===== src/rtl/booth_divider_pkg.sv =====
// Shared definitions for the sequential signed divider: FSM encoding,
// default operand width and the special-case result constants.
package booth_divider_pkg;

  localparam int WIDTH_DEF = 16;

  typedef enum logic [2:0] {
    ST_IDLE   = 3'd0,
    ST_LOAD_A = 3'd1,
    ST_LOAD_B = 3'd2,
    ST_CALC   = 3'd3,
    ST_FIX    = 3'd4
  } state_t;

  // Quotient returned for a zero divisor, and the most-negative operand.
  localparam logic [WIDTH_DEF-1:0] DIV0_QUOT = '1;
  localparam logic [WIDTH_DEF-1:0] MOST_NEG  = {1'b1, {(WIDTH_DEF-1){1'b0}}};

endpackage


===== src/rtl/booth_divider_ctrl.sv =====
// Control path of the divider: operation sequencing FSM, iteration counter,
// datapath strobes and the registered busy/done outputs.
module booth_divider_ctrl
  import booth_divider_pkg::*;
#(
  parameter int WIDTH = WIDTH_DEF
) (
  input  logic clk,
  input  logic rst,
  input  logic start,
  input  logic divisor_zero,
  output logic load_a,
  output logic load_b,
  output logic shift_sub,
  output logic fix,
  output logic busy,
  output logic done
);

  localparam int CW = $clog2(WIDTH + 1);

  state_t        state;
  logic [CW-1:0] count;

  // Sequence IDLE -> LOAD_A -> LOAD_B -> CALC x WIDTH -> FIX -> IDLE.
  // NOTE: sequential state uses non-blocking assignments so every register
  // samples the pre-edge values of its neighbours.
  always_ff @(posedge clk) begin
    if (rst) begin
      state <= ST_IDLE;
      count <= '0;
      busy  <= 1'b0;
      done  <= 1'b0;
    end else begin
      done <= 1'b0;
      case (state)
        ST_IDLE: begin
          if (start) begin
            state <= ST_LOAD_A;
            busy  <= 1'b1;
          end
        end
        ST_LOAD_A: state <= ST_LOAD_B;
        ST_LOAD_B: begin
          if (divisor_zero) begin
            state <= ST_FIX;
          end else begin
            count <= CW'(WIDTH);
            state <= ST_CALC;
          end
        end
        ST_CALC: begin
          count <= count - 1'b1;
          if (count == CW'(1)) state <= ST_FIX;
        end
        ST_FIX: begin
          state <= ST_IDLE;
          busy  <= 1'b0;
          done  <= 1'b1;
        end
        default: begin
          state <= ST_IDLE;
          busy  <= 1'b0;
        end
      endcase
    end
  end

  assign load_a    = (state == ST_LOAD_A);
  assign load_b    = (state == ST_LOAD_B);
  assign shift_sub = (state == ST_CALC);
  assign fix       = (state == ST_FIX);

endmodule


===== src/rtl/booth_divider.sv =====
// Sequential signed divider, radix-2 restoring, truncating toward zero.
// Operands arrive serially on data_in; result is {remainder, quotient}.
module booth_divider
  import booth_divider_pkg::*;
#(
  parameter int WIDTH = WIDTH_DEF
) (
  input  logic               clk,
  input  logic               rst,
  input  logic               start,
  input  logic [WIDTH-1:0]   data_in,
  output logic [2*WIDTH-1:0] result,
  output logic               done,
  output logic               busy,
  output logic               div_zero,
  output logic               ovf
);

  localparam logic [WIDTH-1:0] QUOT_DIV0   = {WIDTH{DIV0_QUOT[0]}};
  localparam logic [WIDTH-1:0] MOST_NEG_W  = {MOST_NEG[WIDTH_DEF-1], {(WIDTH-1){1'b0}}};

  logic load_a, load_b, shift_sub, fix;

  logic [WIDTH-1:0] dividend;
  logic             sign_b;
  logic [WIDTH:0]   mag_b;
  logic [WIDTH-1:0] rem;
  logic [WIDTH-1:0] quo;

  logic             sign_a;
  logic [WIDTH-1:0] mag_a;
  logic [WIDTH:0]   mag_in;
  logic [WIDTH:0]   rem_sh;
  logic             fits;
  logic [WIDTH-1:0] rem_next;
  logic [WIDTH-1:0] quo_signed;
  logic [WIDTH-1:0] rem_signed;

  booth_divider_ctrl #(.WIDTH(WIDTH)) u_ctrl (
    .clk          (clk),
    .rst          (rst),
    .start        (start),
    .divisor_zero (data_in == '0),
    .load_a       (load_a),
    .load_b       (load_b),
    .shift_sub    (shift_sub),
    .fix          (fix),
    .busy         (busy),
    .done         (done)
  );

  // Operand magnitudes, one restoring step, and the final sign fix-up.
  // NOTE: every signal gets a value on every path, so no latch is inferred.
  always_comb begin
    sign_a     = dividend[WIDTH-1];
    mag_a      = sign_a ? (~dividend + 1'b1) : dividend;
    mag_in     = data_in[WIDTH-1] ? (~{1'b1, data_in} + 1'b1) : {1'b0, data_in};
    rem_sh     = {rem, quo[WIDTH-1]};
    fits       = (rem_sh >= mag_b);
    rem_next   = WIDTH'(fits ? (rem_sh - mag_b) : rem_sh);
    quo_signed = (sign_a ^ sign_b) ? (~quo + 1'b1) : quo;
    rem_signed = sign_a ? (~rem + 1'b1) : rem;
  end

  // Datapath working registers; only meaningful between LOAD_A and FIX.
  // NOTE: these carry no reset because each operation fully reloads them
  // before use; only the architecturally visible outputs are reset.
  always_ff @(posedge clk) begin
    if (load_a) dividend <= data_in;
    if (load_b) begin
      sign_b <= data_in[WIDTH-1];
      mag_b  <= mag_in;
      rem    <= '0;
      quo    <= mag_a;
    end else if (shift_sub) begin
      rem <= rem_next;
      quo <= {quo[WIDTH-2:0], fits};
    end
  end

  // Visible outputs: flags refreshed at LOAD_B, result written at FIX.
  always_ff @(posedge clk) begin
    if (rst) begin
      result   <= '0;
      div_zero <= 1'b0;
      ovf      <= 1'b0;
    end else begin
      if (load_b) begin
        div_zero <= (data_in == '0);
        ovf      <= (dividend == MOST_NEG_W) && (data_in == '1);
      end
      if (fix) begin
        result <= div_zero ? {dividend, QUOT_DIV0} : {rem_signed, quo_signed};
      end
    end
  end

endmodule


===== config.mk =====
export PLATFORM = asap7
export DESIGN_NAME = booth_divider
export DESIGN_NICKNAME = d
export VERILOG_FILES = /design/src/rtl/booth_divider_pkg.sv /design/src/rtl/booth_divider_ctrl.sv /design/src/rtl/booth_divider.sv
export SDC_FILE = /design/constraint.sdc
export NUM_CORES = 1
export LEC_CHECK = 0
export BUFFER_PORTS_ARGS = -buffer_cell BUFx2_ASAP7_75t_R
export CAP_MARGIN = 10
export CORE_MARGIN = 3
export CORE_UTILIZATION = 47
export CORNER = WC
export DETAILED_ROUTE_END_ITERATION = 10
export GPL_TIMING_DRIVEN = 0
export PLACE_DENSITY = 0.67
export SETUP_SLACK_MARGIN = 5.0
export SLEW_MARGIN = 0
export SYNTH_ARGS = -nofsm -noshare
export SYNTH_HDL_FRONTEND = slang
export SYNTH_SLANG_ARGS = --single-unit

===== constraint.sdc =====
# times in ps, capacitances in fF
create_clock -name clk -period 750 [get_ports clk]
set_clock_uncertainty 10 [all_clocks]
set_input_delay 150 -clock clk [delete_from_list [all_inputs] [get_ports clk]]
set_output_delay 150 -clock clk [all_outputs]
set_load 2 [all_outputs]

# Word-level counts from Yosys, hierarchy flattened
# Index checks and enable logic that the tools add are counted.
# word_totals
output_inout_bits,36
inputBits,19
reg_bits,110
# classes
n_eq_ne,10
add_sub_neg,6
magnitude_cmp,1
n_mux,17
n_reduce_logical,8
bitwise_logic,6
# op_table
cell,count
two-way mux 16 bit,6
adder 16 x 1 -> 16 bit (second input constant),3
NOT 16 bit,3
== test 16 bit (second input constant),2
two-way mux 32 bit,1
adder 17 x 1 -> 17 bit (second input constant),1
>= comparator 17 bit,1
NOT 17 bit,1
zero test 16 bit,1
subtractor 16 bit,1
two-way mux 15 bit,1
case mux 3 bit (4 select lines),1
case mux 5 bit (2 select lines),1
two-way mux 3 bit,3
== test 3 x 2 -> 1 bit (second input constant),2
AND reduction 2 bit,3
== test 5 x 1 -> 1 bit (second input constant),1
two-way mux 5 bit,1
subtractor 5 x 1 -> 5 bit (second input constant),1
inequality test 2 bit (second input constant),2
== test 3 x 1 -> 1 bit (second input constant),1
== test 3 bit (second input constant),1
zero test 3 bit,1
OR reduction 3 bit,1
other kinds (7),8

# Longest topological paths before layout
# Gate-level depths: netlist of run 1.
# logic_depth
word_depth,4
mapped_depth,10
mapped_depth_nobuf,10

# Modules after synthesis
# Synthesis of run 1 repeated with hierarchy kept, for this count alone.
# hier_totals
cells_unflattened,841
area_unflattened_um2,104.874
# by_module_without_submodules
mod,cells_per_inst,area_per_inst_um2,instances
booth_divider,772,96.782,1
booth_divider_ctrl,69,8.092,1

# Least setup slack after synthesis of run 1
# No wires, ideal clock.
# synth_path
path_kind,input to register
startpoint,in data_in[0]
endpoint,reg u_ctrl.count[4]
arrival_ps,624.1
setup_ps,7.9
t_required_ps,732.1
cell_stages,9
path_buffers,1
path_slack_ps,108.0
cell_sequence,OR5x2 -> OR4x1 -> OR2x2 -> OR3x1 -> OR3x1 -> OA21x2 -> AO21x1 -> OA211x2 -> BUFx6f
# synth_via
elab_chain_cells,3
# synth_lines
element,line,rtl
from (decl),booth_divider.sv:11,"input logic [WIDTH-1:0] data_in,"
zero test 16 bit,booth_divider.sv:43,".divisor_zero (data_in == '0),"
inequality test 2 bit (no line),--,
AND reduction 2 bit (no line),--,
to (signal assigned),booth_divider_ctrl.sv:48,count <= CW'(WIDTH);
to (signal assigned),booth_divider_ctrl.sv:53,count <= count - 1'b1;
to (decl),booth_divider_ctrl.sv:23,logic [CW-1:0] count;
# No other way between the ends.
# A chain may end at the register's enable or synchronous reset.

# Final worst setup path of run 1
# layout_path
startpoint,reg rem[0]
endpoint,reg rem[13]
# layout_via
elab_chain_cells,2
elab_cells_between_ends,3
classes_between,add/sub: 1; order compare: 1; mux: 1
# layout_lines
element,line,rtl
from (decl),booth_divider.sv:27,logic [WIDTH-1:0] rem;
from (signal assigned),booth_divider.sv:76,rem <= rem_next;
subtractor 16 bit / >= comparator 17 bit (equally long branches),"booth_divider.sv:60, booth_divider.sv:59",
two-way mux 16 bit (*),booth_divider.sv:60,rem_next = WIDTH'(fits ? (rem_sh - mag_b) : rem_sh);
# Every way passes the cells marked *; elsewhere a longest branch is shown, timed or not.

==> results by stage, run 1 <==
Run status:
- The flow ran to the end, and the final reports show no timing, DRC or antenna violations.

Yosys:
- Ranked by instance count, the synthesized netlist is headed by 110 x DFFHQNx1, 87 x INVx1, 79 x AO21x1.
- The mapped netlist covers ~99 um2.
- The cell type with the largest total area after synthesis is DFFHQNx1.
- The most common cell in the synthesized netlist is DFFHQNx1.
- The synthesized net count is approximately 800.
- In the synthesized netlist the async set-or-reset flop fraction comes to 0%.
- Among all flip-flop cells after synthesis, the most frequent one is DFFHQNx1.
- The synthesized instance count is between 700 and 800.
- For this run, the number of Yosys warnings is 1.
- The sequential cell area fraction in the yosys report is between 30 and 40%.
- The share of synthesized area in the top cell type comes to ~32%.
- After synthesis, the netlist uses 36 different library cells.
- In the post-synthesis netlist, the biggest area contributors are DFFHQNx1 32%, XNOR2x2 10%, AO21x1 7.0%.
- The synthesized area per cell is around 0.13 um2.
- The post-synthesis register bit count is between 100 and 150.

GRT:
- Global routing finished with a remaining overflow of 0.
- The via count of the first global-routing pass came to 6431.
- The pin count of the biggest net entering global routing is 21.
- Global routing consumed, over all layers together, under 10% of the routing resources.
- The wire length of the first global-routing pass is 3560 um.

Route:
- After the first detailed-routing iteration, the DRC count stood at ~170.
- The number of iterations in the first detailed-routing pass is 4.
- For this block, the via count after detailed routing is around 7400.
- The number of nets with antenna violations after detailed routing is 0.
- The vias per cell is 7.70.
- The total length of routed wires is about 2400 um.
- After detailed routing, the number of remaining DRC violations is 0.
- The average routed wire per standard cell is roughly 2.5 um.

Placed design:
- The pre-CTS setup slack is 41.8 ps.
- Including well taps, the total number of placed cells is around 940.
- The number of buffers added on ports is 54.
- The total half-perimeter wirelength after legalization and detailed placement is 1910 um.
- Routability-driven placement finished with a final weighted congestion of about 0.60.
- The placed cell area is around 110 um2.

Job:
- The number of maximum-capacitance violations is 0.

Clocking:
- The clock tree buffer depth is 2.
- The buffer count from post-CTS setup fixing is 0.
- The depth of the CTS H-tree is 3.
- The number of buffers inserted during clock tree synthesis is 9.
- The clock sink total is 110.
- The quantity of gates resized following cts is 0.
- The number of buffers inserted for hold repair after clock tree synthesis is 0.
- The CTS tree is done.
- The root buffer cell chosen for the clock tree is BUFx4.
- Clock latency on the worst-skew pair, taken at its later pin, is 103 ps.
- The clock transition at the registers of the reported paths is 52 ps.

Worst setup path:
- The highest cell delay on the worst timing path is ~130 ps.
- The signal on the critical path passes through INVx1, OA211x2, OR3x1, AO21x1, AND3x1, BUFx2, NOR2x2, BUFx2, NOR2x1, AO21x1.
- The slowest cell on the critical path is DFFHQNx1.
- Data arrives at the worst endpoint at roughly 780 ps.
- The endpoint identified for the worst register-to-register timing path is rem[13].
- The worst register-to-register path begins at rem[0].
- The count of buffer and inverter cells on the critical path is 3.
- STA classifies the critical path endpoint as a flop.
- The worst setup path is launched from a flop.
- The critical path is of the flop to flop type.
- The largest delay contributor family on the critical path is simple AND/OR/NAND/NOR gates.
- Measured in cells, the most critical reg-to-reg path has a length of 10.
- The maximum fanout along the worst path is 10.
- The setup check on the worst reg-to-reg path leaves a slack of about 57 ps.
- STA puts the critical path data required time at roughly 840 ps.

STA:
- Setup violations remaining at the end of the flow were counted as 0.
- The worst path uses 92.4% of the clock period.
- The final number of hold-violating endpoints is 0.
- Once routing completed, OpenROAD measured the worst setup slack at between 50 and 60 ps.
- The final total negative setup slack is 0 ps.
- Setup repair after global routing left no endpoint under its margin.
- For this run, the top clock speed supported by timing is about 1400 MHz.
- The remaining max-slew budget at the tightest pin is a little under two thirds.
- The smallest clock period supported by the final layout is computed as 693 ps.
- The final max-slew violation count is 0.
- The worst hold-check slack is between 70 and 80 ps.
- The slew at the pin closest to its max-slew limit is ~120 ps.

Layout:
- With fillers left out, the area of the finished cells amounts to approximately 110 um2.
- The number of standard cells in the layout, taps in and fillers out is 955.
- The fraction of final layout cells sized beyond drive strength 1 is between 40% and 50%.
- The number of filler cells placed in the layout is roughly 1100.
- The area growth from synthesis to layout is 9.99%.
- The final layout contains 866 nets.
- The final cell utilization of the core is 53.8%.
- The repair_antennas step left the layout with diodes totalling 0.

Die:
- Measured along the y axis, the die boundary spans approximately 21 um.
- The die covers between 400 and 500 um2.
- After floorplanning, the core was divided into 52 placement rows.
- The die outline width is roughly 20 um.
- The number of placed I/O pins is 55.
- For this configuration, the core starts out at a cell density of 48.9%.
- The placeable core region is around 200 um2.

Power and ir drop:
- The peak supply drop is 0.00156 V.
- The total power is 631 uW.
- Dividing total power by cell area gives a power density of between 5000 and 6000 nW/um2.
- The cell leakage power is roughly 1400 nW.

Min path:
- The cell depth of the worst hold path is 2.
- The terminating pin of the worst hold path is dividend[13].
- The startpoint of the worst hold path is data_in[13].
- The path class of the lowest-slack min-delay path is input port to flop.
-- worst register-to-register path, stage delays in order, from the launching register on --
cell,delay (ps)
DFFHQNx1,132
INVx1,51
OA211x2,67
OR3x1,60
AO21x1,57
AND3x1,34
BUFx2,46
NOR2x2,47
BUFx2,73
NOR2x1,63
AO21x1,50
-- registers in the layout (all words and copies together) (netlist names), 3 cells and up --
| signal | flops |
|---|---|
| rem | 16 |
| mag_b | 17 |
| u_ctrl.state | 3 |
| result | 32 |
| dividend | 16 |
| quo | 16 |
| u_ctrl.count | 5 |
-- final cells by class --
| cell class | instances | area (um2) | share of cell area, % |
|---|---|---|---|
| Clock inverter | 5 | 1.17 | 1.07 |
| Sequential cell | 110 | 32.1 | 29.3 |
| Clock buffer | 11 | 1.79 | 1.64 |
| Buffer | 52 | 3.88 | 3.55 |
| Multi-Input combinational cell | 532 | 59.6 | 54.5 |
| Tap cell | 104 | 3.03 | 2.77 |
| Inverter | 87 | 3.81 | 3.48 |
| Timing Repair Buffer | 54 | 3.94 | 3.60 |
-- power by group --
group	switching [mW]	total, mW	internal (mW)
clock network	0.0512	0.0939	0.0427
registers	0.0574	0.254	0.196
logic	0.108	0.283	0.175
total	0.216	0.631	0.414
-- kinds of logic after synthesis --
group                      count (synthesis)  share of synthesized area (%)
AOI/OAI and AO/OA                        231                           26.1
xor gates and xnor gates                  88                           14.2
adders and majority gates                  9                           1.26
buffers and inverters                    139                           7.73
DFF                                      110                           32.3
and+or+nand+nor                          204                           18.5
-- placed cells by master, fill, tap and decap left out, types with 4 or more instances in the layout --
| cell | count |
|---|---|
| MAJx2 | 8 |
| AND2x2 | 42 |
| BUFx4 | 9 |
| INVx1 | 87 |
| AO22x1 | 5 |
| OAI22x1 | 7 |
| OR3x1 | 22 |
| NAND2x1 | 33 |
| BUFx2 | 104 |
| OR2x2 | 24 |
| AOI21x1 | 11 |
| OR4x1 | 4 |
| XNOR2x2 | 65 |
| AND5x1 | 6 |
| DFFHQNx1 | 110 |
| OA21x2 | 37 |
| OA211x2 | 34 |
| AO221x1 | 23 |
| AOI211x1 | 6 |
| AO21x1 | 79 |
| XOR2x2 | 23 |
| AO32x1 | 16 |
| OAI21x1 | 6 |
| NOR2x1 | 27 |
| AND3x1 | 34 |
| AND4x1 | 9 |
-- how the worst max path moves through the flow --
stage                          start              end  cells after the start
after CTS                     rem[0]          rem[12]                     10
after detailed placement  data_in[0]  u_ctrl.count[4]                     10
after floorplan           data_in[0]  u_ctrl.count[4]                      9
after global routing          rem[0]          rem[13]                     10
after global placement    data_in[0]  u_ctrl.count[4]                     10
final                         rem[0]          rem[13]                     10
-- per-layer routing --
| layer | global-route usage [%] | wire length, um | vias up | share of wire, % |
|---|---|---|---|---|
| M2 | 16.4 | 1020 | 3998 | 43 |
| M5 | 1.15 | 34 | 0 | 1.4 |
| M6 | 0 | 0 | 0 | 0 |
| M4 | 1.81 | 240 | 44 | 10 |
| M3 | 12.0 | 1070 | 495 | 45 |
| M1 | - | - | 2820 | - |
| M7 | 0 | 0 | - | 0 |
(Power assumes the default switching activity.)
==> inputs of run 2 (changes only) <==
ABC_CLOCK_PERIOD_IN_PS = 750   (was default)
CORE_MARGIN = default   (was 3)
==> run 2 against run 1 <==
Effect of this change:
- highest routed layer unchanged
- wire length shrank 4.5%
- largest cell class unchanged
- setup slack gained 9.1 ps
- non-clock buffer count is the same
- first-iteration DRC count grew 14%
- flip-flop and latch count is the same
- cell count grew 0.10%
- register-to-register slack gained 9 ps
- count of clock-buffer cells in the layout grew 1
==> results by stage, run 2 (synthesis gave the netlist of run 1 again) <==
Run status:
- The run finished with clean final reports.

Route:
- The iteration-0 DRC count of the detailed router is 191 (+14%).
- The length of routed wiring on M2 is 937 um (-8.0%).
- The residual DRC count is 0 (unchanged).
- The total M3 wirelength after detailed routing is 1050 um (-1.6%).
- The average routed wire per standard cell is 2.36 um (-4.6%).
- The total via count in the routed design is 7228 (-1.8%).
- The number of iterations in the first detailed-routing pass was 4 (unchanged).
- The number of nets with antenna violations after detailed routing came to 0 (unchanged).
- The vias per cell came to 7.56 (-1.9%).
- The total length of routed wires is 2260 um (-4.5%).
- The wire length on M4 is 233 um (-2.9%).

Die:
- The placeable core region is 207 um2 (+1.9%).
- The full die area is 274 um2 (-35%).
- The number of placed I/O pins came to 55 (unchanged).
- The die outline width was 16.5 um (-19%).
- The height of the die is 16.5 um (-19%).
- The effective utilization at floorplan was 48.0% (-0.92 points).
- The number of cell rows is 53 (+1.9%).

Placed design:
- The final weighted congestion in routability-driven placement was 0.592 (-1.2%).
- The total half-perimeter wirelength after legalization and detailed placement is 1780 um (-6.8%).
- The instance count after placement with tap cells included came to 941 (+0.21%).
- The number of buffers added on ports is 54 (unchanged).
- The placed cell area is 106 um2 (about the same).

Layout:
- The layout-stage area growth over the synthesis result is 9.13%.
- The post-route cell area is 108 um2 (-0.79%).
- The number of filler cells placed in the layout was 1079 (-2.4%).
- The net total in the final layout is 866 (unchanged).
- The most common cell after layout, fill and taps aside is DFFHQNx1.
- The fraction of final layout cells sized beyond drive strength 1 came to 42.6% (-0.067 points).
- The final cell utilization of the core is 52.4% (-1.4 points).
- The number of standard cells in the layout, taps in and fillers out is 956 (+0.10%).
- The flip-flop count of the largest register after layout is 32 (unchanged).
- In the final layout, the registers with the most flip-flops are result x32, mag_b x17.
- The register with the most flip-flops in the final layout is result.
- The antenna diode instance count is 0 (unchanged).
- In the layout the commonest cells are 110 x DFFHQNx1, 105 x BUFx2, 87 x INVx1, 79 x AO21x1, 65 x XNOR2x2.

Clocking:
- The root buffer selected by CTS is BUFx4.
- The buffer count from post-CTS setup fixing came to 0 (unchanged).
- The clock tree buffer depth was 2 (unchanged).
- The clock network latency to the later pin of the worst-skew pair was 100 ps (-2 ps).
- The number of buffers inserted during clock tree synthesis was 9 (unchanged).
- The depth of the CTS H-tree is 3 (unchanged).
- The clock transition at the registers of the reported paths came to 49 ps (-3 ps).
- The CTS tree is done.
- The clock sink total is 110 (unchanged).
- The number of buffers inserted for hold repair after clock tree synthesis came to 0 (unchanged).
- The quantity of gates resized following cts is 0 (unchanged).

STA:
- Setup repair after global routing left no endpoint under its margin.
- The final clock period utilization by the worst path is 91.2% (-1.2 points).
- The final setup violation count is 0 (unchanged).
- The shortest period the worst path allows was 684 ps (-9.10 ps).
- The remaining max-slew budget at the tightest pin is 62.3% (-1.3 points).
- The slew at the pin closest to its max-slew limit is 121 ps (+4.05 ps).
- The final total negative setup slack was 0 ps (unchanged).
- The final number of hold-violating endpoints is 0 (unchanged).
- The final max-slew violation count was 0 (unchanged).
- The timing-limited maximum frequency is 1460 MHz (+1.3%).

Min path:
- In this run the worst hold path is classified as input port to flop.
- The cell depth of the worst hold path was 2 (unchanged).
- The worst hold path terminates at dividend[4].
- The startpoint of the worst hold path is data_in[4].

GRT:
- The total routing resource utilization after global routing is 9.85% (+3.4 points).
- The wire length of the first global-routing pass is 3510 um (-1.3%).
- The global routing M3 resource utilization is 19.1% (+7.1 points).
- The fraction of M4 tracks used by global routing is 2.69% (+0.88 points).
- The global routing usage on M2 was 24.5% (+8.1 points).
- The via count of the first global-routing pass is 6646 (+3.3%).
- M2 is the most crowded layer.
- The pin count of the biggest net entering global routing is 18 (-14%).
- The remaining global-route overflow was 0 (unchanged).

Worst setup path:
- The worst register-to-register path begins at rem[0].
- The worst setup path is launched from a flop.
- The worst endpoint data arrival time is 774 ps (-8 ps).
- Grouping stages by cell kind, the critical path spends the most delay in simple AND/OR/NAND/NOR gates.
- The register-to-register setup slack is 66 ps (+9 ps).
- The kind of critical path is flop to flop.
- The critical path starts at rem[0].
- The slowest cell on the critical path is DFFHQNx1.
- The count of buffer and inverter cells on the critical path was 3 (unchanged).
- The endpoint required time on the critical path is 840 ps (about the same).
- The endpoint type of the worst setup path is a flop.
- The maximum fanout along the worst path came to 10 (unchanged).
- The endpoint identified for the worst register-to-register timing path is rem[11].
- The highest cell delay on the worst timing path is 133 ps (about the same).
- Traced cell by cell, the critical path runs through INVx1, OA211x2, OR3x1, AO21x1, AND3x1, BUFx2, NOR2x2, BUFx2, NOR2x1, AO21x1.
- The depth of the worst register-to-register path was 10 (unchanged).

Power and ir drop:
- The net switching fraction of the power is 34.0% (-0.27 points).
- The power density relative to cell area is 5650 nW/um2 (-2.1%).
- The cell leakage power is 1440 nW (-0.93%).
- The sequential power share is 41.2% (+0.9 points).
- The internal power summed over all cells is 403 uW (-2.5%).
- The reported net switching power is 208 uW (-3.7%).
- The clock network fraction of design power came to 12.9% (-2.0 points).
- The power share of the combinational group came to 45.9% (+1.0 points).
- The peak supply drop is 0.00152 V (-2.3%).

Job:
- The number of maximum-capacitance violations came to 0 (unchanged).
[run 2: power by group through the flow]
stage | logic [mW] | clock network (mW) | registers, mW
3_5_place_dp | 0.280 | 0 | 0.258
3_3_place_gp | 0.278 | 0 | 0.258
4_1_cts | 0.281 | 0.0796 | 0.252
2_1_floorplan | 0.254 | 0 | 0.244
5_1_grt | 0.293 | 0.0838 | 0.256
6_report | 0.282 | 0.0790 | 0.253
[run 2: metrics by stage]
step,worst slack [ps],power (mW),hold WS (ps)
2_1_floorplan,108,0.498,72.1
3_3_place_gp,43.7,0.535,76.2
3_5_place_dp,41.4,0.538,78.5
4_1_cts,73.7,0.612,71.8
5_1_grt,48.0,0.632,67.6
6_report,65.9,0.613,74.5
[run 2: worst reg2reg max path: stages (launching register included)]
cell      delay (ps)
DFFHQNx1         133
INVx1             53
OA211x2           68
OR3x1             60
AO21x1            58
AND3x1            35
BUFx2             48
NOR2x2            43
BUFx2             70
NOR2x1            60
AO21x1            49
[run 2: per-layer routing]
| layer | vias up | share of wire, % |
|---|---|---|
| M6 | 0 | 0 |
| M4 | 27 | 10 |
| M5 | 0 | 1.5 |
| M7 | - | 0 |
| M2 | 3897 | 41 |
| M3 | 484 | 47 |
| M1 | 2820 | - |
[run 2: layout make-up]
class	instances	area, um2	share of cell area [%]
Multi-Input combinational cell	532	59.6	55.0
Timing Repair Buffer	54	3.94	3.63
Clock inverter	3	0.496	0.457
Sequential cell	110	32.1	29.6
Inverter	87	3.81	3.51
Clock buffer	12	1.55	1.43
Buffer	52	3.88	3.58
Tap cell	106	3.09	2.85
[run 2: how the worst max path moves through the flow]
stage	endpoint	slack [ps]	depth (start not counted)
floorplan	u_ctrl.count[4]	108	9
global placement	u_ctrl.count[4]	44	10
detailed placement	u_ctrl.count[4]	41	10
CTS	rem[11]	74	10
global route	rem[15]	48	10
finish	rem[11]	66	10
==> inputs of run 3 (changes only) <==
ABC_CLOCK_PERIOD_IN_PS = 760   (was 750)
BUFFER_PORTS_ARGS = -buffer_cell BUFx3_ASAP7_75t_R   (was -buffer_cell BUFx2_ASAP7_75t_R)
clock period = 760 ps   (was 750 ps; I/O delays follow)
==> run 3 against run 2 <==
Effect of this change:
- non-clock buffer count unchanged
- first-iteration DRC count up 14%
- largest cell class unchanged
- wire length down 0.27%
==> results by stage, run 3 (synthesis gave the netlist of run 1 again) <==
Run status:
- The run finished with clean final reports.

Job:
- The number of maximum-capacitance violations is 0 (unchanged).

Die:
- The number of cell rows is 53 (unchanged).
- The height of the die was 16.5 um (unchanged).
- The number of placed I/O pins is 55 (unchanged).
- The die outline width came to 16.5 um (unchanged).
- The full die area is 274 um2 (unchanged).
- The effective utilization at floorplan is 48.0% (unchanged).
- The placeable core region came to 207 um2 (unchanged).

Placed design:
- The placed cell area is 107 um2 (+0.74%).
- The instance count after placement with tap cells included is 941 (unchanged).
- The number of buffers added on ports is 54 (unchanged).
- The final weighted congestion in routability-driven placement is 0.589 (-0.54%).
- The pre-CTS setup slack came to 54.8 ps (+13.4 ps).
- The total half-perimeter wirelength after legalization and detailed placement is 1780 um (about the same).

Worst setup path:
- STA classifies the critical path endpoint as a flop.
- The worst endpoint data arrival time is 775 ps (about the same).
- The kind of critical path is flop to flop.
- The register-to-register setup slack came to 74 ps (+8 ps).
- The reg-to-reg critical path startpoint is rem[0].
- The endpoint required time on the critical path was 849 ps (+9 ps).
- The endpoint identified for the worst register-to-register timing path is rem[8].
- The depth of the worst register-to-register path is 10 (unchanged).
- The maximum fanout along the worst path is 10 (unchanged).
- STA classifies the critical path startpoint as a flop.

Layout:
- The final cell utilization of the core was 52.6% (+0.25 points).
- The number of standard cells in the layout, taps in and fillers out is 957 (+0.10%).
- Ranked by flip-flop count, first place goes to result.
- The flip-flop count of the largest register after layout came to 32 (unchanged).
- The antenna diode instance count came to 0 (unchanged).
- The area growth from synthesis to layout is 9.65%.
- The number of filler cells placed in the layout came to 1102 (+2.1%).
- The post-route cell area came to 109 um2 (+0.48%).
- The most common cell after layout, fill and taps aside is DFFHQNx1.
- The fraction of final layout cells sized beyond drive strength 1 was 42.7% (+0.067 points).
- In the layout the commonest cells are 110 x DFFHQNx1, 87 x INVx1, 79 x AO21x1, 65 x XNOR2x2, 55 x BUFx3.
- The net total in the final layout was 866 (unchanged).
- In the final layout, the registers with the most flip-flops are result x32, mag_b x17.

STA:
- The final setup violation count is 0 (unchanged).
- The shortest period the worst path allows came to 686 ps (+1.62 ps).
- The final clock period utilization by the worst path is 90.2% (-0.99 points).
- The remaining max-slew budget at the tightest pin came to 62.4% (+0.11 points).
- The timing-limited maximum frequency is 1460 MHz (-0.24%).
- Setup repair after global routing left no endpoint under its margin.
- The worst hold-check slack is 68.2 ps (-6.27 ps).
- The slew at the pin closest to its max-slew limit was 120 ps (-0.336 ps).
- The final max-slew violation count is 0 (unchanged).
- The final number of hold-violating endpoints is 0 (unchanged).
- The final total negative setup slack is 0 ps (unchanged).
- The final critical-path setup slack is 74.3 ps (+8.38 ps).

GRT:
- The remaining global-route overflow came to 0 (unchanged).
- The via count of the first global-routing pass was 6518 (-1.9%).
- The pin count of the biggest net entering global routing came to 18 (unchanged).
- The total routing resource utilization after global routing is 9.89% (+0.033 points).
- The wire length of the first global-routing pass was 3480 um (-0.74%).

Clocking:
- The number of buffers inserted for hold repair after clock tree synthesis is 0 (unchanged).
- The clock tree buffer depth is 2 (unchanged).
- The tree is rooted in a BUFx4.
- The depth of the CTS H-tree came to 3 (unchanged).
- The clock network latency to the later pin of the worst-skew pair is 103 ps (+2 ps).
- TritonCTS built the clock tree.
- The clock transition at the registers of the reported paths is 51 ps (+2 ps).
- The quantity of gates resized following cts was 0 (unchanged).
- The clock sink total is 110 (unchanged).
- The number of buffers inserted during clock tree synthesis is 9 (unchanged).
- The buffer count from post-CTS setup fixing is 0 (unchanged).

Power and ir drop:
- The total power is 599 uW (-2.3%).
- The cell leakage power is 1480 nW (+2.8%).
- The peak supply drop is 0.00168 V (+11%).
- The power density relative to cell area was 5500 nW/um2 (-2.8%).

Route:
- The number of nets with antenna violations after detailed routing is 0 (unchanged).
- The number of iterations in the first detailed-routing pass is 6 (+2).
- The total via count in the routed design is 7409 (+2.5%).
- The total length of routed wires is 2250 um (-0.27%).
- The average routed wire per standard cell is 2.35 um (-0.37%).
- The residual DRC count came to 0 (unchanged).
- The vias per cell is 7.74 (+2.4%).
- The iteration-0 DRC count of the detailed router is 218 (+14%).

Min path:
- The startpoint identified for the worst hold timing path is data_in[13].
- The path class of the lowest-slack min-delay path is input port to flop.
- The cell depth of the worst hold path was 2 (unchanged).
- For hold timing, the worst endpoint is dividend[13].
-- run 3: worst max-delay path by stage --
stage | start | endpoint | slack, ps | cells past startpoint
after global routing | rem[0] | rem[8] | 58 | 10
after floorplan | data_in[0] | u_ctrl.count[4] | 116 | 9
final | rem[0] | rem[8] | 74 | 10
after detailed placement | data_in[0] | u_ctrl.count[4] | 55 | 10
after global placement | data_in[0] | u_ctrl.count[4] | 58 | 10
after CTS | rem[0] | rem[8] | 87 | 10
-- run 3: final cells by class --
type                            instances  area [um2]  share of cell area [%]
Sequential cell                       110        32.1                    29.4
Multi-Input combinational cell        532        59.6                    54.7
Inverter                               87        3.81                    3.49
Timing Repair Buffer                   54        4.72                    4.34
Tap cell                              106        3.09                    2.84
Clock buffer                           13        1.21                    1.11
Clock inverter                          3       0.569                   0.522
Buffer                                 52        3.88                    3.56
-- run 3: critical path: stages (launching register included) --
cell	delay (ps)
DFFHQNx1	132
INVx1	53
OA211x2	69
OR3x1	60
AO21x1	58
AND3x1	36
BUFx2	48
NOR2x2	42
BUFx2	68
NOR2x1	58
AO21x1	47
-- run 3: power breakdown --
group	internal [mW]	switching [mW]
sequential	0.194	0.0556
combinational	0.173	0.105
clock	0.0234	0.0462
total	0.390	0.207
-- run 3: layer usage --
metal	global-route usage [%]	vias to the layer above	wire length, um
M2	25.4	4071	952
M3	18.6	481	1030
M4	2.77	37	240
M7	0	-	0
M6	0	0	0
M1	-	2820	-
M5	1.49	0	25
